## src/rtl/rx_pwr_seq.sv

```systemverilog
// Receiver power-up / calibration sequencer.
// Walks N_BLK analog sub-blocks through power-up, settle, calibrate and
// ready, either all together (parallel) or one after another in index
// order (sequential). Reports calibration timeouts and loss of ready.
//
// Per-block handshake: PU_BLK[i] powers block i and stays high until the
// receiver is disabled. CAL_BLK[i] is a request that the controller holds
// high until it samples RDY_BLK[i]=1 on a rising CLK edge; CAL_BLK[i] drops
// on that same edge. RDY_BLK[i] is ignored while CAL_BLK[i] is low, except
// in DONE, where every RDY_BLK bit must stay high.
module rx_pwr_seq #(
    parameter int N_BLK      = 3,
    parameter int SETTLE_CYC = 4,
    parameter int TMO_CYC    = 200,
    parameter int CNT_W      = 8,
    parameter int IDX_W      = 2
) (
    input  logic             CLK,
    input  logic             RST_N,
    input  logic             PU_RX,
    input  logic             SEQ_MODE,
    input  logic [N_BLK-1:0] RDY_BLK,
    output logic [N_BLK-1:0] PU_BLK,
    output logic [N_BLK-1:0] CAL_BLK,
    output logic             RDY_RX,
    output logic             ERR_RX,
    output logic [IDX_W-1:0] ERR_IDX,
    output logic             BUSY,
    output logic [2:0]       DBG_STATE
);

    typedef enum logic [2:0] {
        S_IDLE   = 3'd0,
        S_SETTLE = 3'd1,
        S_CAL    = 3'd2,
        S_DONE   = 3'd3,
        S_ERR    = 3'd4
    } state_t;

    localparam logic [N_BLK-1:0] P_LSB = N_BLK'(1);
    localparam logic [N_BLK-1:0] P_ALL = '1;

    state_t           r_state, w_state_nxt;
    logic [CNT_W-1:0] r_cnt, w_cnt_nxt;
    logic [IDX_W-1:0] r_idx, w_idx_nxt;
    logic             r_seq, w_seq_nxt;
    logic [N_BLK-1:0] r_ack, w_ack_nxt;
    logic [N_BLK-1:0] r_pu, w_pu_nxt;
    logic [N_BLK-1:0] r_cal, w_cal_nxt;
    logic             r_rdy, w_rdy_nxt;
    logic             r_err, w_err_nxt;
    logic [IDX_W-1:0] r_err_idx, w_err_idx_nxt;
    logic             r_busy;

    logic [N_BLK-1:0] w_hit;
    logic [N_BLK-1:0] w_ack_all;
    logic [N_BLK-1:0] w_idx_mask;
    logic [IDX_W-1:0] w_idx_inc;
    logic             w_idx_hit;
    logic             w_last;
    logic             w_settle_done;
    logic             w_cal_done;
    logic             w_seq_adv;
    logic             w_tmo;
    logic             w_rdy_lost;

    // Lowest index whose bit is set in v (0 if none).
    function automatic logic [IDX_W-1:0] f_first_one(input logic [N_BLK-1:0] v);
        f_first_one = '0;
        for (int i = N_BLK - 1; i >= 0; i--) begin
            if (v[i]) f_first_one = IDX_W'(i);
        end
    endfunction

    // Decode of the current block handshakes and counter thresholds.
    always_comb begin
        w_hit         = RDY_BLK & r_cal;
        w_ack_all     = r_ack | w_hit;
        w_idx_mask    = P_LSB << r_idx;
        w_idx_inc     = r_idx + IDX_W'(1);
        w_idx_hit     = |(w_hit & w_idx_mask);
        w_last        = (r_idx == IDX_W'(N_BLK - 1));
        w_settle_done = (r_cnt == CNT_W'(SETTLE_CYC - 1));
        w_cal_done    = r_seq ? (w_idx_hit && w_last) : (&w_ack_all);
        w_seq_adv     = r_seq && w_idx_hit && !w_last;
        // Fires on the edge where the CAL counter would reach TMO_CYC-1.
        w_tmo         = (r_cnt == CNT_W'(TMO_CYC - 2));
        w_rdy_lost    = ~&RDY_BLK;
    end

    // State register.
    always_ff @(posedge CLK or negedge RST_N) begin
        if (!RST_N) r_state <= S_IDLE;
        else        r_state <= w_state_nxt;
    end

    // Next-state logic; receiver disable overrides every other event.
    always_comb begin
        w_state_nxt = r_state;
        if (!PU_RX) begin
            w_state_nxt = S_IDLE;
        end else begin
            case (r_state)
                S_IDLE:   w_state_nxt = S_SETTLE;
                S_SETTLE: if (w_settle_done) w_state_nxt = S_CAL;
                S_CAL: begin
                    if (w_cal_done)     w_state_nxt = S_DONE;
                    else if (w_seq_adv) w_state_nxt = S_SETTLE;
                    else if (w_tmo)     w_state_nxt = S_ERR;
                end
                S_DONE:   if (w_rdy_lost) w_state_nxt = S_ERR;
                S_ERR:    w_state_nxt = S_ERR;
                default:  w_state_nxt = S_IDLE;
            endcase
        end
    end

    // Next values of the datapath and of every registered output.
    always_comb begin
        w_cnt_nxt     = r_cnt;
        w_idx_nxt     = r_idx;
        w_seq_nxt     = r_seq;
        w_ack_nxt     = r_ack;
        w_pu_nxt      = r_pu;
        w_cal_nxt     = r_cal;
        w_rdy_nxt     = r_rdy;
        w_err_nxt     = r_err;
        w_err_idx_nxt = r_err_idx;
        if (!PU_RX) begin
            w_cnt_nxt     = '0;
            w_idx_nxt     = '0;
            w_seq_nxt     = 1'b0;
            w_ack_nxt     = '0;
            w_pu_nxt      = '0;
            w_cal_nxt     = '0;
            w_rdy_nxt     = 1'b0;
            w_err_nxt     = 1'b0;
            w_err_idx_nxt = '0;
        end else begin
            case (r_state)
                S_IDLE: begin
                    w_seq_nxt     = SEQ_MODE;
                    w_cnt_nxt     = '0;
                    w_idx_nxt     = '0;
                    w_ack_nxt     = '0;
                    w_cal_nxt     = '0;
                    w_rdy_nxt     = 1'b0;
                    w_err_nxt     = 1'b0;
                    w_err_idx_nxt = '0;
                    w_pu_nxt      = SEQ_MODE ? P_LSB : P_ALL;
                end
                S_SETTLE: begin
                    if (w_settle_done) begin
                        w_cnt_nxt = '0;
                        w_cal_nxt = r_seq ? w_idx_mask : P_ALL;
                    end else begin
                        w_cnt_nxt = r_cnt + CNT_W'(1);
                    end
                end
                S_CAL: begin
                    w_cal_nxt = r_cal & ~w_hit;
                    w_ack_nxt = w_ack_all;
                    if (w_cal_done) begin
                        w_rdy_nxt = 1'b1;
                        w_cal_nxt = '0;
                        w_pu_nxt  = P_ALL;
                        w_cnt_nxt = '0;
                    end else if (w_seq_adv) begin
                        w_idx_nxt = w_idx_inc;
                        w_pu_nxt  = r_pu | (P_LSB << w_idx_inc);
                        w_cnt_nxt = '0;
                    end else if (w_tmo) begin
                        w_err_nxt     = 1'b1;
                        w_cal_nxt     = '0;
                        w_err_idx_nxt = r_seq ? r_idx : f_first_one(~w_ack_all);
                    end else begin
                        w_cnt_nxt = r_cnt + CNT_W'(1);
                    end
                end
                S_DONE: begin
                    if (w_rdy_lost) begin
                        w_rdy_nxt     = 1'b0;
                        w_err_nxt     = 1'b1;
                        w_err_idx_nxt = f_first_one(~RDY_BLK);
                    end
                end
                default: ;
            endcase
        end
    end

    // Datapath and output registers.
    always_ff @(posedge CLK or negedge RST_N) begin
        if (!RST_N) begin
            r_cnt     <= '0;
            r_idx     <= '0;
            r_seq     <= 1'b0;
            r_ack     <= '0;
            r_pu      <= '0;
            r_cal     <= '0;
            r_rdy     <= 1'b0;
            r_err     <= 1'b0;
            r_err_idx <= '0;
            r_busy    <= 1'b0;
        end else begin
            r_cnt     <= w_cnt_nxt;
            r_idx     <= w_idx_nxt;
            r_seq     <= w_seq_nxt;
            r_ack     <= w_ack_nxt;
            r_pu      <= w_pu_nxt;
            r_cal     <= w_cal_nxt;
            r_rdy     <= w_rdy_nxt;
            r_err     <= w_err_nxt;
            r_err_idx <= w_err_idx_nxt;
            r_busy    <= (w_state_nxt == S_SETTLE) || (w_state_nxt == S_CAL);
        end
    end

    // Output mapping.
    always_comb begin
        PU_BLK    = r_pu;
        CAL_BLK   = r_cal;
        RDY_RX    = r_rdy;
        ERR_RX    = r_err;
        ERR_IDX   = r_err_idx;
        BUSY      = r_busy;
        DBG_STATE = r_state;
    end

endmodule

```

## config.mk

```make
export PLATFORM = ihp-sg13g2
export DESIGN_NAME = rx_pwr_seq
export DESIGN_NICKNAME = d
export VERILOG_FILES = /design/src/rtl/rx_pwr_seq.sv
export SDC_FILE = /design/constraint.sdc
export NUM_CORES = 1
export LEC_CHECK = 0
export ABC_AREA = 0
export BUFFER_PORTS_ARGS = -buffer_cell sg13g2_buf_4
export CAP_MARGIN = 30
export CORE_MARGIN = 22
export CORE_UTILIZATION = 58
export DETAILED_ROUTE_END_ITERATION = 12
export PLACE_DENSITY = 0.81
export SYNTH_ARGS = -nofsm -noshare
export SYNTH_HDL_FRONTEND = slang
export SYNTH_SLANG_ARGS = --single-unit
```

## constraint.sdc

```tcl
create_clock -name CLK -period 1.9 [get_ports CLK]
set_clock_uncertainty 0.2 [all_clocks]
set_input_delay 0 -clock CLK [delete_from_list [all_inputs] [get_ports CLK]]
set_output_delay 0 -clock CLK [all_outputs]
set_load 0.03 [all_outputs]
```

-- Yosys cells after proc, flatten, opt, wreduce, memory -nomap -nowiden
Cells that the tools add are included.
- bits in registers: 28
- bits in latches: 0
- memory bits (writable): 0
- bits in read-only memories: 0
- bits of input ports: 7
- output and inout bits: 14
- memories: 0
- $add $sub $neg: 2
- multiply operators: 0
- div/mod/pow operators: 0
- magnitude comparators: 0
- eq/ne operators: 22
- shift-type cells: 2
- muxes and demuxes: 57
- bitwise gates (word level): 8
- reduce and logical (&&, ||, !) cells: 15
- operators with widths (operator ; count):
    3-bit two-way mux ; 17
    8-bit two-way mux ; 5
    2-bit two-way mux ; 15
    8-bit one-hot mux with 3 select lines ; 1
    3-bit inequality test (second input constant) ; 7
    3-bit one-hot mux with 5 select lines ; 1
    3-bit one-hot mux with 2 select lines ; 2
    3-bit AND reduction ; 4
    1-bit two-way mux ; 11
    3-bit AND ; 3
    3-bit by 2-bit equality test with 1-bit output (second input constant) ; 3
    3-bit NOT ; 3
    3-bit one-hot mux with 3 select lines ; 1
    8-bit by 1-bit adder with 8-bit output (second input constant) ; 1
    8-bit by 2-bit equality test with 1-bit output (second input constant) ; 1
    8-bit equality test (second input constant) ; 1
    4-bit by 1-bit inequality test with 1-bit output (second input constant) ; 2
    3-bit by 1-bit equality test with 1-bit output (second input constant) ; 2
    3-bit OR ; 2
    1-bit one-hot mux with 3 select lines ; 2
    2-bit one-hot mux with 3 select lines ; 1
    2-bit AND reduction ; 3
    1-bit by 2-bit left shift with 3-bit output (first input constant) ; 2
    5-bit inequality test (second input constant) ; 1
    other kinds (13) ; 15

-- Longest topological paths before layout
Gate-level depths: netlist of run 1.
- word-level depth: 12
- gate-level depth with buffers: 8

-- Worst setup path before layout of run 1
Ideal clock, no wire load.
- path type: reg2reg
- from: reg r_state[0] (netlist: DBG_STATE[0])
- to: reg r_cnt[7]
- arrival: 1173 ps
- data required time: 1572 ps
- setup slack: 399 ps
- stages on the path, launching flop included: 9
- path buffers: 2
- period minus slack after synthesis: 1501 ps
- path through: dfrbpq_1 -> or2_1 -> buf_4 -> nor2_2 -> nand4_1 -> a221oi_1 -> buf_2 -> nand4_1 -> o21ai_1
- longest elaborated chain between the ends: 3
- RTL lines (element ; RTL line ; RTL):
    from (decl) ; 43 ; state_t r_state, w_state_nxt;
    from (signal assigned) ; 94 ; else r_state <= w_state_nxt;
    3-bit by 2-bit equality test with 1-bit output (tied with other cells) ; 140 ; case (r_state)
    5-bit inequality test (no source line) (tied with other cells) ; n/a ;
    2-bit AND reduction (no source line) / 8-bit two-way mux (equally long branches) ; n/a ;
    to (signal assigned) ; 206 ; r_cnt <= w_cnt_nxt;
    to (decl) ; 44 ; logic [CNT_W-1:0] r_cnt, w_cnt_nxt;
Parallel ways exist; a longest one is shown, timed or not.
A chain may end at the register's enable or synchronous reset.

-- Final worst setup path of run 1
- from: reg r_seq
- to: reg r_cnt[7]
- longest elaborated chain between the ends: 6
- RTL lines (element ; RTL line ; RTL):
    from (decl) ; 46 ; logic r_seq, w_seq_nxt;
    from (signal assigned) ; 208 ; r_seq <= w_seq_nxt;
    1-bit logical AND (2 in series) ; 85 ; w_seq_adv = r_seq && w_idx_hit && !w_last;
    8-bit two-way mux ; 168 ; end else if (w_seq_adv) begin
    8-bit two-way mux ; 163 ; if (w_cal_done) begin
    8-bit one-hot mux with 3 select lines ; 140 ;
    8-bit two-way mux ; 129 ; if (!PU_RX) begin
Parallel ways exist; a longest one is shown, timed or not.

==> results of run 1 <==
flip-flops by register name (all words and copies together) (netlist names):
register / flops
r_cnt: 8
CAL_BLK: 3
DBG_STATE: 3
PU_BLK: 3
r_ack: 3
ERR_IDX: 2
r_idx: 2
BUSY: 1
ERR_RX: 1
RDY_RX: 1
r_seq: 1
placed cells by master (no fill, tap or decap), drive strengths merged, types with 3 or more instances in the layout:
cell	instances
dfrbpq	28
nor4	3
nor2	21
a22oi	9
nand3b	4
a21oi	20
or4	3
inv	15
o21ai	21
a21o	9
nor3	9
or2	6
dlygate4sd3	7
buf	38
nand3	13
mux2	4
and3	4
nand2	18
nand2b	5
and2	4
power groups by stage:
stage | combinational [mW] | clock (mW) | sequential, mW
after floorplan | 0.0347 | 0 | 0.832
after global placement | 0.0805 | 0 | 0.824
after global routing | 0.100 | 0.242 | 0.813
final | 0.0923 | 0.216 | 0.813
after detailed placement | 0.0822 | 0 | 0.824
after CTS | 0.0919 | 0.224 | 0.813
stage by stage:
step	instances	area (um^2)	util	hold slack, ps
after floorplan	211	3100	-	-103
after global routing	249	3600	0.687	106
after detailed placement	237	3410	0.651	-5.34
final	249	3600	0.687	89.8
after CTS	249	3600	0.687	92.7
after global placement	237	3410	0.651	-11.4
routing by layer:
layer | track usage | routed length, um | vias to the layer above
Metal2 | 0.176 | 3100 | 770
Metal3 | 0.0929 | 2600 | 109
Metal5 | 0 | 0 | -
Metal1 | - | - | 843
Metal4 | 0.00626 | 655 | 0
layout make-up:
cell class              instances  area (um^2)
multi-input cells             161         1570
flip-flops and latches         28         1370
clock buffers                   5         72.6
inverters                      15         81.6
fillers                       256         1640
repair buffers                 40          499
tightest hold or removal path, stage by stage, from the launching register on:
cell and delay (ps):
dfrbpq_1 180, a21oi_1 40, nor2_1 30
logic make-up after synthesis:
group,Yosys count,share of synthesized area
flops,28,0.443
xor+xnor,1,0.00469
buf+inv,22,0.0487
compound gates,61,0.202
mux,4,0.0234
simple gates,95,0.278
worst min-delay path by stage:
stage	cells past startpoint	end	startpoint	slack, ps
after floorplan	0	BUSY	RST_N	-100
after global routing	2	PU_BLK[2]	PU_BLK[2]	110
after detailed placement	1	BUSY	RST_N	-5
after global placement	1	BUSY	RST_N	-10
final	2	PU_BLK[2]	PU_BLK[2]	90
after CTS	2	PU_BLK[2]	PU_BLK[2]	90
repair_timing:
action | in CTS | in global routing
endpoints found under the setup margin | 0 | 0
hold buffers | 7 | 0
setup buffers | 0 | 0
hold endpoints to repair | 24 | 0
==> flow_results.org, run 1 <==
** Routing
- After detailed routing, the number of remaining DRC violations is 0.
- Via-to-Cell Ratio :: approximately 6.9
- DR pass1 iterations :: 4
- First-iteration detailed-routing DRC count :: ~180
- Wires add up to approximately 6300 um.
- In this run the remaining antenna-violating nets after routing total 0.
- Dividing the detail-routed wire length by the instance count gives about 25 um.
- Number of vias after detailed routing :: between 1500 and 2000

** Setup path
- Crit path from :: r_seq
- Critical Setup Path Class :: flip-flop to flip-flop
- The slowest stage of the critical path is the dfrbpq_1 cell.
- Reg-to-Reg Start :: r_seq
- Ordered cell list for the critical path :: buf_1 > or4_1 > nand4_1 > a221oi_1 > buf_1 > nand4_1 > o21ai_1
- STA puts the critical path data arrival time at ~1600 ps.
- The worst setup path is captured at a flip-flop.
- Crit path buf inv count :: 2
- Slowest stage delay, CP :: 260 ps
- Required time of the worst setup path :: ~1800 ps
- The number of cells on the worst reg-to-reg path is 7.
- Worst R2R End :: r_cnt[7]
- Last element of the critical path :: r_cnt[7]
- WP depth :: 7
- In this run the worst path has a maximum fanout of 8.
- Kind of cell with the highest combined delay on the critical path :: simple AND/OR/NAND/NOR gates
- In this run the register-to-register setup slack is 220 ps.
- The worst setup path is launched from a flip-flop.

** STA
- Fin. max-slew vios :: 0
- Setup repair after global routing missed its margin :: false
- Pins over their fanout limit :: 0
- Min cycle time layout :: approximately 1700 ps
- Dividing the final minimum period by the clock period gives 0.882.
- The number of hold violations in the final report came to 0.
- Summed over all failing endpoints, the final setup total negative slack is 0 ps.
- Max Fclk :: between 500 and 600 MHz
- For the pin with the worst max-slew slack, the measured transition is about 320 ps.
- Worst slew margin relative to its limit :: 0.873
- Worst path setup slack after routing :: approximately 220 ps
- Final Setup Violations :: 0

** Power and ir drop
- IR analysis of the VDD net gives a maximum drop of about 0.0020 V.
- Cell area power density :: 312 nW/um^2
- The share of total power dissipated in the clock network is 0.193.
- The analysis attributes to net switching a power of between 0.15 and 0.2 mW.
- The analysis attributes to cell leakage a power of about 120 nW.
- Sequential cell fraction of total power :: 0.725
- Fraction of power consumed by combinational cells :: 0.082
- Pwr Total :: between 1 and 1.5 mW
- Net switching fraction of the power :: 0.159
- Internal power :: about 0.94 mW

** Die
- Core outline area :: ~5200 um^2
- Die area :: roughly 14000 um^2
- The initialized floorplan defines 19 standard-cell rows.
- From bottom edge to top edge, the die measures between 100 and 150 um.
- I/O pin count :: 21
- Horizontal die dimension :: between 100 and 150 um
- Tapcell count :: 0
- Initial Util :: 0.591

** Logic synthesis
- For this run, the number of Yosys warnings is 1.
- Synthesis produced a netlist with a net count of approximately 220.
- Largest area contributor in the netlist :: dfrbpq_1
- Sorting the synthesized cells by area gives the leading types as dfrbpq_1, o21ai_1, a21oi_1.
- A synthesized cell averages about 15 um^2.
- The most used flip-flop cell after synthesis is dfrbpq_1.
- Count of state elements after synthesis :: 28
- The share of synthesized area in the top cell type comes to 0.443.
- The share of the Yosys chip area taken by registers is 0.443.
- Sorting the synthesized cells by how often they occur yields dfrbpq_1, o21ai_1, nor2_1, a21oi_1, nand2_1.
- The synthesized netlist contains 29 unique library cells.
- Syn Std Cell Area :: slightly above 3000 um^2
- The cell count after synthesis came out at between 200 and 250.
- Most used standard cell by instance count after synthesis :: dfrbpq_1

** GRT
- In the global route stage, overall resource usage came out at 0.0658.
- Global routing finished with a remaining overflow of 0.
- The first global-routing pass estimated 10200 um of wire.
- Via count of the first global-routing pass :: around 1700
- Antenna violations before repair :: 0
- Entering global routing, the biggest net connects 9 pins.

** Cells and area
- The area growth from synthesis to layout is 16.2%.
- The repair_antennas step left the layout with diodes totalling 0.
- Of the cells placed in the final design, the portion with a size suffix greater than 1 is 0.120.
- For this run, the post-layout net count is ~260.

** Run status
- The run finished with clean final reports.

** Placed design
- At the placement stage, the worst setup path has a slack of ~280 ps.
- Input and output buffers added on the ports amount to 20.
- At the end of routability-driven placement, the weighted congestion stood at between 0.4 and 0.5.
- The wire-length estimate of the detail-placed layout is 5020 um.

** Run
- Maximum Capacitance Violations :: 0

** Clock tree
- After clock tree synthesis, the repair step resized 0 gates.
- The cell sitting at the root of the clock tree is a buf_4.
- H-tree depth :: 2
- The clock net in this run drives a total of 28 sinks.
- Clock-pin slew was measured on the worst setup and hold paths at around 50 ps.
- TritonCTS built the clock tree.
- Insertion delay to the later sink of the worst-skew pair :: about 200 ps
- Counting along the longest clock path gives a buffer depth of 2.
- The number of clock buffers added by TritonCTS is 5.

** Worst hold path
- Hold/Removal Path Class :: flip-flop to flip-flop
No activity file was read; power rests on OpenSTA's default activity.
==> run 2: changes to the inputs <==
- PLACE_DENSITY: 0.81 -> not set
- PLACE_DENSITY_LB_ADDON: not set -> 0.25
- REMOVE_ABC_BUFFERS: not set -> 1
==> flow_results.org, run 2 (synthesis gave the netlist of run 1 again) <==
** STA
- Fin. max-slew vios :: 0 (unchanged)
- The timing-limited maximum frequency was 594 MHz (was 597 MHz).
- Total count of hold-check failures in the final report :: 0 (unchanged)
- The worst hold slack came to 93.6 ps (was 89.8 ps).
- The worst path setup slack after routing is 216 ps (was 224 ps).
- The number of max-fanout violations in the final report is 0 (unchanged).
- Final Setup Violations :: 0 (unchanged)
- The share of the clock period used by the worst path after layout is 0.886 (was 0.882).
- Min cycle time layout :: 1680 ps (about the same)
- Worst slew margin relative to its limit :: 0.894 (was 0.873)
- Sum of negative setup slack :: 0 ps (unchanged)
- Setup repair after global routing missed its margin: false (unchanged).
- Pin slew with the least headroom to its limit :: 265 ps (was 320 ps)

** Power and ir drop
- The share of total power in the clock network came to 0.192 (was 0.193).
- Sequential cell fraction of total power :: 0.725 (about the same)
- Max IR drop VDD :: 0.00234 V (was 0.00199 V)
- The total power was 1.12 mW (about the same).
- Internal power :: 0.943 mW (about the same)
- The power density over the cells came to 312 nW/um^2 (about the same).
- Net switching fraction of the power :: 0.159 (about the same)
- The switching component of the power is 0.179 mW (about the same).
- Fraction of power consumed by combinational cells :: 0.083 (was 0.082)
- The standby leakage power was 122 nW (was 123 nW).

** GRT
- Via count of the first global-routing pass :: 1619 (was 1690)
- The global-route congestion overflow total came to 0 (unchanged).
- Global-route track usage on Metal3 :: 0.0994 (was 0.0929)
- The maximum number of pins on one net before global-route repair was 9 (unchanged).
- The number of antenna violations at the first check in global routing was 0 (unchanged).
- The peak-usage layer in the global routing report was Metal2 (unchanged).
- The global-route track usage on Metal4 was 0 (was 0.00626).
- The Metal2 track demand over resource in global routing came to 0.164 (was 0.176).
- The first-pass GRT wire length came to 9980 um (was 10200 um).
- The overall global routing resource usage is 0.0638 (was 0.0658).

** Cells and area
- Commonest non-fill, non-tap cells in the layout: dfrbpq_1, buf_4, o21ai_1 (unchanged).
- Total Nets Final :: 258 (unchanged)
- Cell area after layout :: 3600 um^2 (about the same)
- The fraction of final layout cells sized beyond drive strength 1 is 0.124 (was 0.120).
- Most common library cell in the layout ignoring fill and taps :: dfrbpq_1 (unchanged)
- The final standard cell utilization of the core was 0.687 (about the same).
- Synth-to-layout area growth :: 16.3% (was 16.2%)
- The largest register by flop count is r_cnt (unchanged).
- The register area is 1370 um^2 (unchanged).
- The number of antenna cells inserted is 0 (unchanged).
- The total area of multi-input combinational cells was 1570 um^2 (unchanged).
- The number of filler instances in the final layout was 260 (was 256).
- The number of flip-flops under the largest register name is 8 (unchanged).
- Count of placed standard cells in the final layout, fillers left out :: 249 (unchanged)

** Routing
- The ratio of routed vias to standard cells came to 6.70 (was 6.92).
- The wire length on Metal3 was 2710 um (was 2600 um).
- Number of vias after detailed routing :: 1669 (was 1722)
- The average detailed-routed wire length per instance is 24.9 um (was 25.5 um).
- Detailed-routed wire length on Metal4 :: 355 um (was 655 um)
- The post-detailed-routing wire length is 6200 um (was 6350 um).
- The Metal2 layer wirelength in the final routing came to 3130 um (was 3100 um).
- The detailed-router iteration count before antenna repair was 4 (unchanged).
- Number of antenna-violating nets in the routed design :: 0 (unchanged)
- First-iteration detailed-routing DRC count :: 131 (was 176)
- DRC violation count after routing :: 0 (unchanged)

** Die
- The site row count is 19 (unchanged).
- I/O pin count :: 21 (unchanged)
- Die area :: 13700 um^2 (unchanged)
- The number of well-tap cells placed came to 0 (unchanged).
- The height of the die is 117 um (unchanged).
- The starting density of the core is 0.591 (unchanged).
- The area inside the core boundary is 5240 um^2 (unchanged).
- The die outline width is 117 um (unchanged).

** Setup path
- Critical Setup Path Class :: flip-flop to flip-flop (unchanged)
- The maximum cell stage delay along the critical path is 250 ps (was 260 ps).
- Crit path buf inv count :: 1 (was 2)
- Worst reg2reg path depth :: 7 (unchanged)
- The required time of the critical path came to 1770 ps (was 1780 ps).
- The register-to-register path setup slack was 220 ps (about the same).
- The endpoint of the lowest-slack register-to-register path was r_cnt[7] (unchanged).
- The cell with the biggest individual delay on the critical path was dfrbpq_1 (unchanged).
- The endpoint arrival time on the critical path is 1560 ps (was 1550 ps).
- The maximum fanout encountered on the critical timing path came to 7 (was 8).
- Crit path launch type :: flip-flop (unchanged)
- Kind of cell with the highest combined delay on the critical path :: simple AND/OR/NAND/NOR gates (unchanged)
- Ordered cell list for the critical path: a21oi_2 > nor4_1 > nor2_1 > a221oi_1 > buf_1 > nand4_1 > o21ai_1 (was buf_1 > or4_1 > nand4_1 > a221oi_1 > buf_1 > nand4_1 > o21ai_1).
- Setup crit end kind :: flip-flop (unchanged)
- The reg-to-reg critical path startpoint was CAL_BLK[0] (was r_seq).

** Clock tree
- The buffer levels on the longest clock path came to 2 (unchanged).
- The total setup buffers inserted after CTS is 0 (unchanged).
- Num Clock Sinks :: 28 (unchanged)
- The count of hold-fix buffers inserted at cts is 7 (unchanged).
- The clock tree root buffer cell is buf_4 (unchanged).
- Cts repair resizes :: 0 (unchanged)
- TritonCTS clock tree :: done (unchanged)
- Clock buffers created by TritonCTS :: 5 (unchanged)
- Clock transition at the registers of the reported paths :: 50 ps (about the same)
- H-tree depth :: 2 (unchanged)
- The worst-skew pair later-pin latency is 200 ps (about the same).

** Placed design
- HPWL reported at the end of detailed placement :: 4920 um (was 5020 um)
- The final weighted congestion of routability-driven global placement came to 0.490 (was 0.495).
- The post-placement cell area came to 3410 um^2 (about the same).
- Pre-CTS setup slack :: 264 ps (was 282 ps)
- Port buffer count :: 20 (unchanged)
- The post-placement cell count came to 237 (unchanged).

** Worst hold path
- Cell depth of the worst min-delay path :: 2 (unchanged)
- Hold/Removal Path Class :: flip-flop to flip-flop (unchanged)
- Worst hold path startpoint :: PU_BLK[1] (was PU_BLK[2])
- The end of the worst hold path is PU_BLK[1] (was PU_BLK[2]).

** Run
- Maximum Capacitance Violations :: 0 (unchanged)

** Run status
- Status :: complete, no violations (unchanged)
run 2: power by group through the flow:
stage	clock (mW)	sequential [mW]	combinational (mW)
3_3_place_gp	0	0.824	0.0811
3_5_place_dp	0	0.824	0.0835
4_1_cts	0.222	0.813	0.0928
5_1_grt	0.241	0.813	0.100
6_report	0.216	0.813	0.0931
2_1_floorplan	0	0.833	0.0288
run 2: worst max-delay path by stage:
stage / from / end / slack [ps] / cells past startpoint
after floorplan: DBG_STATE[1] / r_cnt[7] / 250 / 6
after global placement: CAL_BLK[0] / r_cnt[7] / 310 / 7
after detailed placement: CAL_BLK[0] / r_cnt[7] / 260 / 7
after CTS: r_idx[0] / r_cnt[7] / 240 / 7
after global routing: CAL_BLK[0] / r_cnt[3] / 120 / 7
final: CAL_BLK[0] / r_cnt[7] / 220 / 7
run 2: metal layers:
layer   vias to the layer above  share of wire
Metal1                      850              -
Metal5                        -              0
Metal2                      742           0.51
Metal4                        0          0.057
Metal3                       77           0.44
run 2: final cells by class:
| cell class | instances | share of cell area |
|---|---|---|
| Clock buffer | 5 | 0.0202 |
| Inverter | 15 | 0.0227 |
| Multi-Input combinational cell | 161 | 0.437 |
| Sequential cell | 28 | 0.381 |
| Timing Repair Buffer | 40 | 0.139 |
run 2: worst reg2reg max path: cells and delay by family, from the launching register on:
kind / cells / stage delay [ps]
simple gates: 3 / 580
buf+inv: 1 / 180
compound gates: 3 / 340
flops: 1 / 250
==> run 3: changes to the inputs <==
- BUFFER_PORTS_ARGS: -buffer_cell sg13g2_buf_4 -> not set
- CORE_UTILIZATION: 58 -> 60
- DONT_BUFFER_PORTS: not set -> 1
- SLEW_MARGIN: not set -> 30
==> flow_results.org, run 3 (synthesis gave the netlist of run 1 again) <==
** STA
- Setup repair after global routing missed its margin :: false (unchanged)
- The minimum clock period after layout came to 1710 ps (was 1680 ps).
- The worst hold slack came to 37.2 ps (was 93.6 ps).
- The timing-limited maximum frequency came to 586 MHz (was 594 MHz).
- Pin slew with the least headroom to its limit :: 282 ps (was 265 ps)
- Period Utilization, post-route :: 0.898 (was 0.886)
- The worst path setup slack after routing is 194 ps (was 216 ps).
- Worst slew margin relative to its limit :: 0.887 (was 0.894)
- Final Setup Violations :: 0 (unchanged)
- Pins over their fanout limit :: 0 (unchanged)
- The final number of max-transition violations came to 0 (unchanged).
- Total count of hold-check failures in the final report :: 0 (unchanged)
- The accumulated negative setup slack was 0 ps (unchanged).

** Setup path
- The number of cells traversed by the worst register-to-register path was 7 (unchanged).
- Crit path arrival time :: 1580 ps (was 1560 ps)
- Worst reg-to-reg setup slack :: 210 ps (was 220 ps)
- Ordered cell list for the critical path: dlygate4sd3_1 > buf_1 > nand2_1 > nor2_2 > nand4_1 > a221oi_1 > buf_2 > nand4_1 > o21ai_1 (was a21oi_2 > nor4_1 > nor2_1 > a221oi_1 > buf_1 > nand4_1 > o21ai_1).
- The maximum cell stage delay along the critical path is 370 ps (was 250 ps).
- Reg-to-Reg Start :: r_seq (was CAL_BLK[0])
- The category of the most critical setup path was primary input to flip-flop (was flip-flop to flip-flop).
- Setup crit end kind :: flip-flop (unchanged)
- The required time of the critical path is 1770 ps (about the same).
- CP Max Fanout :: 7 (unchanged)
- The endpoint of the lowest-slack register-to-register path was r_cnt[7] (unchanged).
- The cell with the biggest individual delay on the critical path is dlygate4sd3_1 (was dfrbpq_1).
- Most used cell, CP :: nand4_1
- Crit path launch type :: primary input (was flip-flop)

** Cells and area
- Number of diodes added for antenna fixing :: 0 (unchanged)
- The fraction of final layout cells sized beyond drive strength 1 was 0.0511 (was 0.124).
- The register area came to 1370 um^2 (unchanged).
- Commonest non-fill, non-tap cells in the layout :: dfrbpq_1, o21ai_1, nor2_1 (was dfrbpq_1, buf_4, o21ai_1)
- The number of nets in the final layout is 244 (was 258).
- The total area of multi-input combinational cells came to 1570 um^2 (unchanged).
- The final non-filler cell total is 235 (was 249).
- The number of filler instances in the final layout was 238 (was 260).
- The layout overhead on the synthesized area is 8.38% (was 16.3%).
- The largest register by flop count is r_cnt (unchanged).
- The final design instance area without fill came to 3350 um^2 (was 3600 um^2).
- Fin util :: 0.689 (was 0.687)
- Number of flip-flops under the largest register name :: 8 (unchanged)
- The most common cell after layout, fill and taps aside is dfrbpq_1 (unchanged).

** Routing
- The DRC violation count after routing was 0 (unchanged).
- The post-detailed-routing wire length is 6300 um (was 6200 um).
- The detailed-router iteration count before antenna repair is 4 (unchanged).
- First-iteration detailed-routing DRC count :: 139 (was 131)
- Via-to-Cell Ratio :: 7.01 (was 6.70)
- Number of vias after detailed routing :: 1647 (was 1669)
- The remaining antenna violation count after routing is 0 (unchanged).
- The average detailed-routed wire length per instance came to 26.8 um (was 24.9 um).

** Placed design
- Placed Instance Area :: 3110 um^2 (was 3410 um^2)
- RePlAce Congestion :: 0.508 (was 0.490)
- The count of input and output buffers is 0 (was 20).
- The worst setup timing slack at the placement stage is 156 ps (was 264 ps).
- The total half-perimeter wirelength after legalization and detailed placement is 4650 um (was 4920 um).
- The post-placement cell count was 215 (was 237).

** Power and ir drop
- The share of total power in the clock network came to 0.196 (was 0.192).
- The share of total power in combinational logic came to 0.063 (was 0.083).
- The power density over the cells came to 330 nW/um^2 (was 312 nW/um^2).
- The part of the power in registers was 0.741 (was 0.725).
- Pwr Total :: 1.11 mW (was 1.12 mW)
- Internal power :: 0.930 mW (was 0.943 mW)
- Static Leak :: 110 nW (was 122 nW)
- Net switching fraction of the power :: 0.160 (was 0.159)
- The switching component of the power came to 0.177 mW (was 0.179 mW).
- The worst voltage drop across the vdd grid was 0.00281 V (was 0.00234 V).

** GRT
- The global-route congestion overflow total was 0 (unchanged).
- The first-pass GRT wire length was 9790 um (was 9980 um).
- Via count of the first global-routing pass :: 1593 (was 1619)
- The overall global routing resource usage came to 0.0639 (was 0.0638).
- The number of antenna violations at the first check in global routing came to 0 (unchanged).
- The maximum number of pins on one net before global-route repair came to 29 (was 9).

** Clock tree
- The worst-skew pair later-pin latency is 200 ps (about the same).
- Clock root buffer :: buf_4 (unchanged)
- Bufs on Longest Clock Path :: 2 (unchanged)
- The clock input transition at the sequential cells of the worst setup and hold paths was 50 ps (about the same).
- Num Clock Sinks :: 28 (unchanged)
- The number of H-tree levels was 2 (unchanged).
- Clock buffers created by TritonCTS :: 5 (unchanged)
- TritonCTS clock tree :: done (unchanged)
- Cts repair resizes :: 0 (unchanged)

** Worst hold path
- The origin of the worst min-delay path is RDY_BLK[1] (was PU_BLK[1]).
- The number of cells on the worst hold path is 5 (was 2).
- The end of the worst hold path is BUSY (was PU_BLK[1]).
- Hold/Removal Path Class :: primary input to flip-flop (was flip-flop to flip-flop)

** Die
- Initial Util :: 0.636 (was 0.591)
- The site row count was 18 (was 19).
- The area inside the core boundary was 4870 um^2 (was 5240 um^2).
- Die area :: 13400 um^2 (was 13700 um^2)
- I/O pin count :: 21 (unchanged)
- Tapcell count :: 0 (unchanged)
- Horizontal die dimension :: 116 um (was 117 um)
- Die outline height :: 116 um (was 117 um)

** Run
- The count of maximum capacitance violations came to 0 (unchanged).

** Run status
- Status: complete, no violations (unchanged).
==> run 3: cell types whose count changed in the layout (fill, tap and decap cells not counted), sizes merged <==
cell / previous run / this run
buf: 38 / 24
==> run 3: repair_timing <==
item | in CTS | in global routing
endpoints found under the setup margin | 0 | 1
setup buffers | 0 | 1
hold endpoints to repair | 56 | 0
hold buffers | 7 | 0
==> run 3: final cells by class <==
class | instances | share of cell area
clock buffers | 5 | 0.0216
inverters | 15 | 0.0243
multi-input cells | 161 | 0.469
flip-flops and latches | 28 | 0.409
repair buffers | 26 | 0.0763
==> run 3: worst max path at each step <==
stage	start	end	slack, ps	cells after the start
CTS	PU_RX	r_cnt[7]	40	7
global route	DBG_STATE[1]	ERR_IDX[1]	120	7
finish	PU_RX	r_cnt[7]	190	9
global placement	r_seq	r_cnt[7]	210	6
detailed placement	r_seq	r_cnt[7]	160	6
floorplan	DBG_STATE[1]	r_cnt[7]	250	6
==> run 3: layer usage <==
layer,routed length (um),vias to the layer above,part of all wire,global-route usage
Metal1,-,818,-,-
Metal2,3250,774,0.52,0.170
Metal3,2760,55,0.44,0.0948
Metal4,289,0,0.046,0.000697
Metal5,0,-,0,0
==> run 3: power by group through the flow <==
stage | Sequential [mW] | Clock (mW) | Combinational, mW
2_1_floorplan | 0.833 | 0 | 0.0288
4_1_cts | 0.821 | 0.221 | 0.0650
3_3_place_gp | 0.831 | 0 | 0.0430
5_1_grt | 0.820 | 0.241 | 0.0768
3_5_place_dp | 0.832 | 0 | 0.0439
6_report | 0.820 | 0.217 | 0.0702
==> run 3: critical path, delay by kind of cell <==
family | cells | cell delay, ps
buffers and inverters | 3 | 680
AND/OR/NAND/NOR | 4 | 600
AO/OA/AOI/OAI | 2 | 290
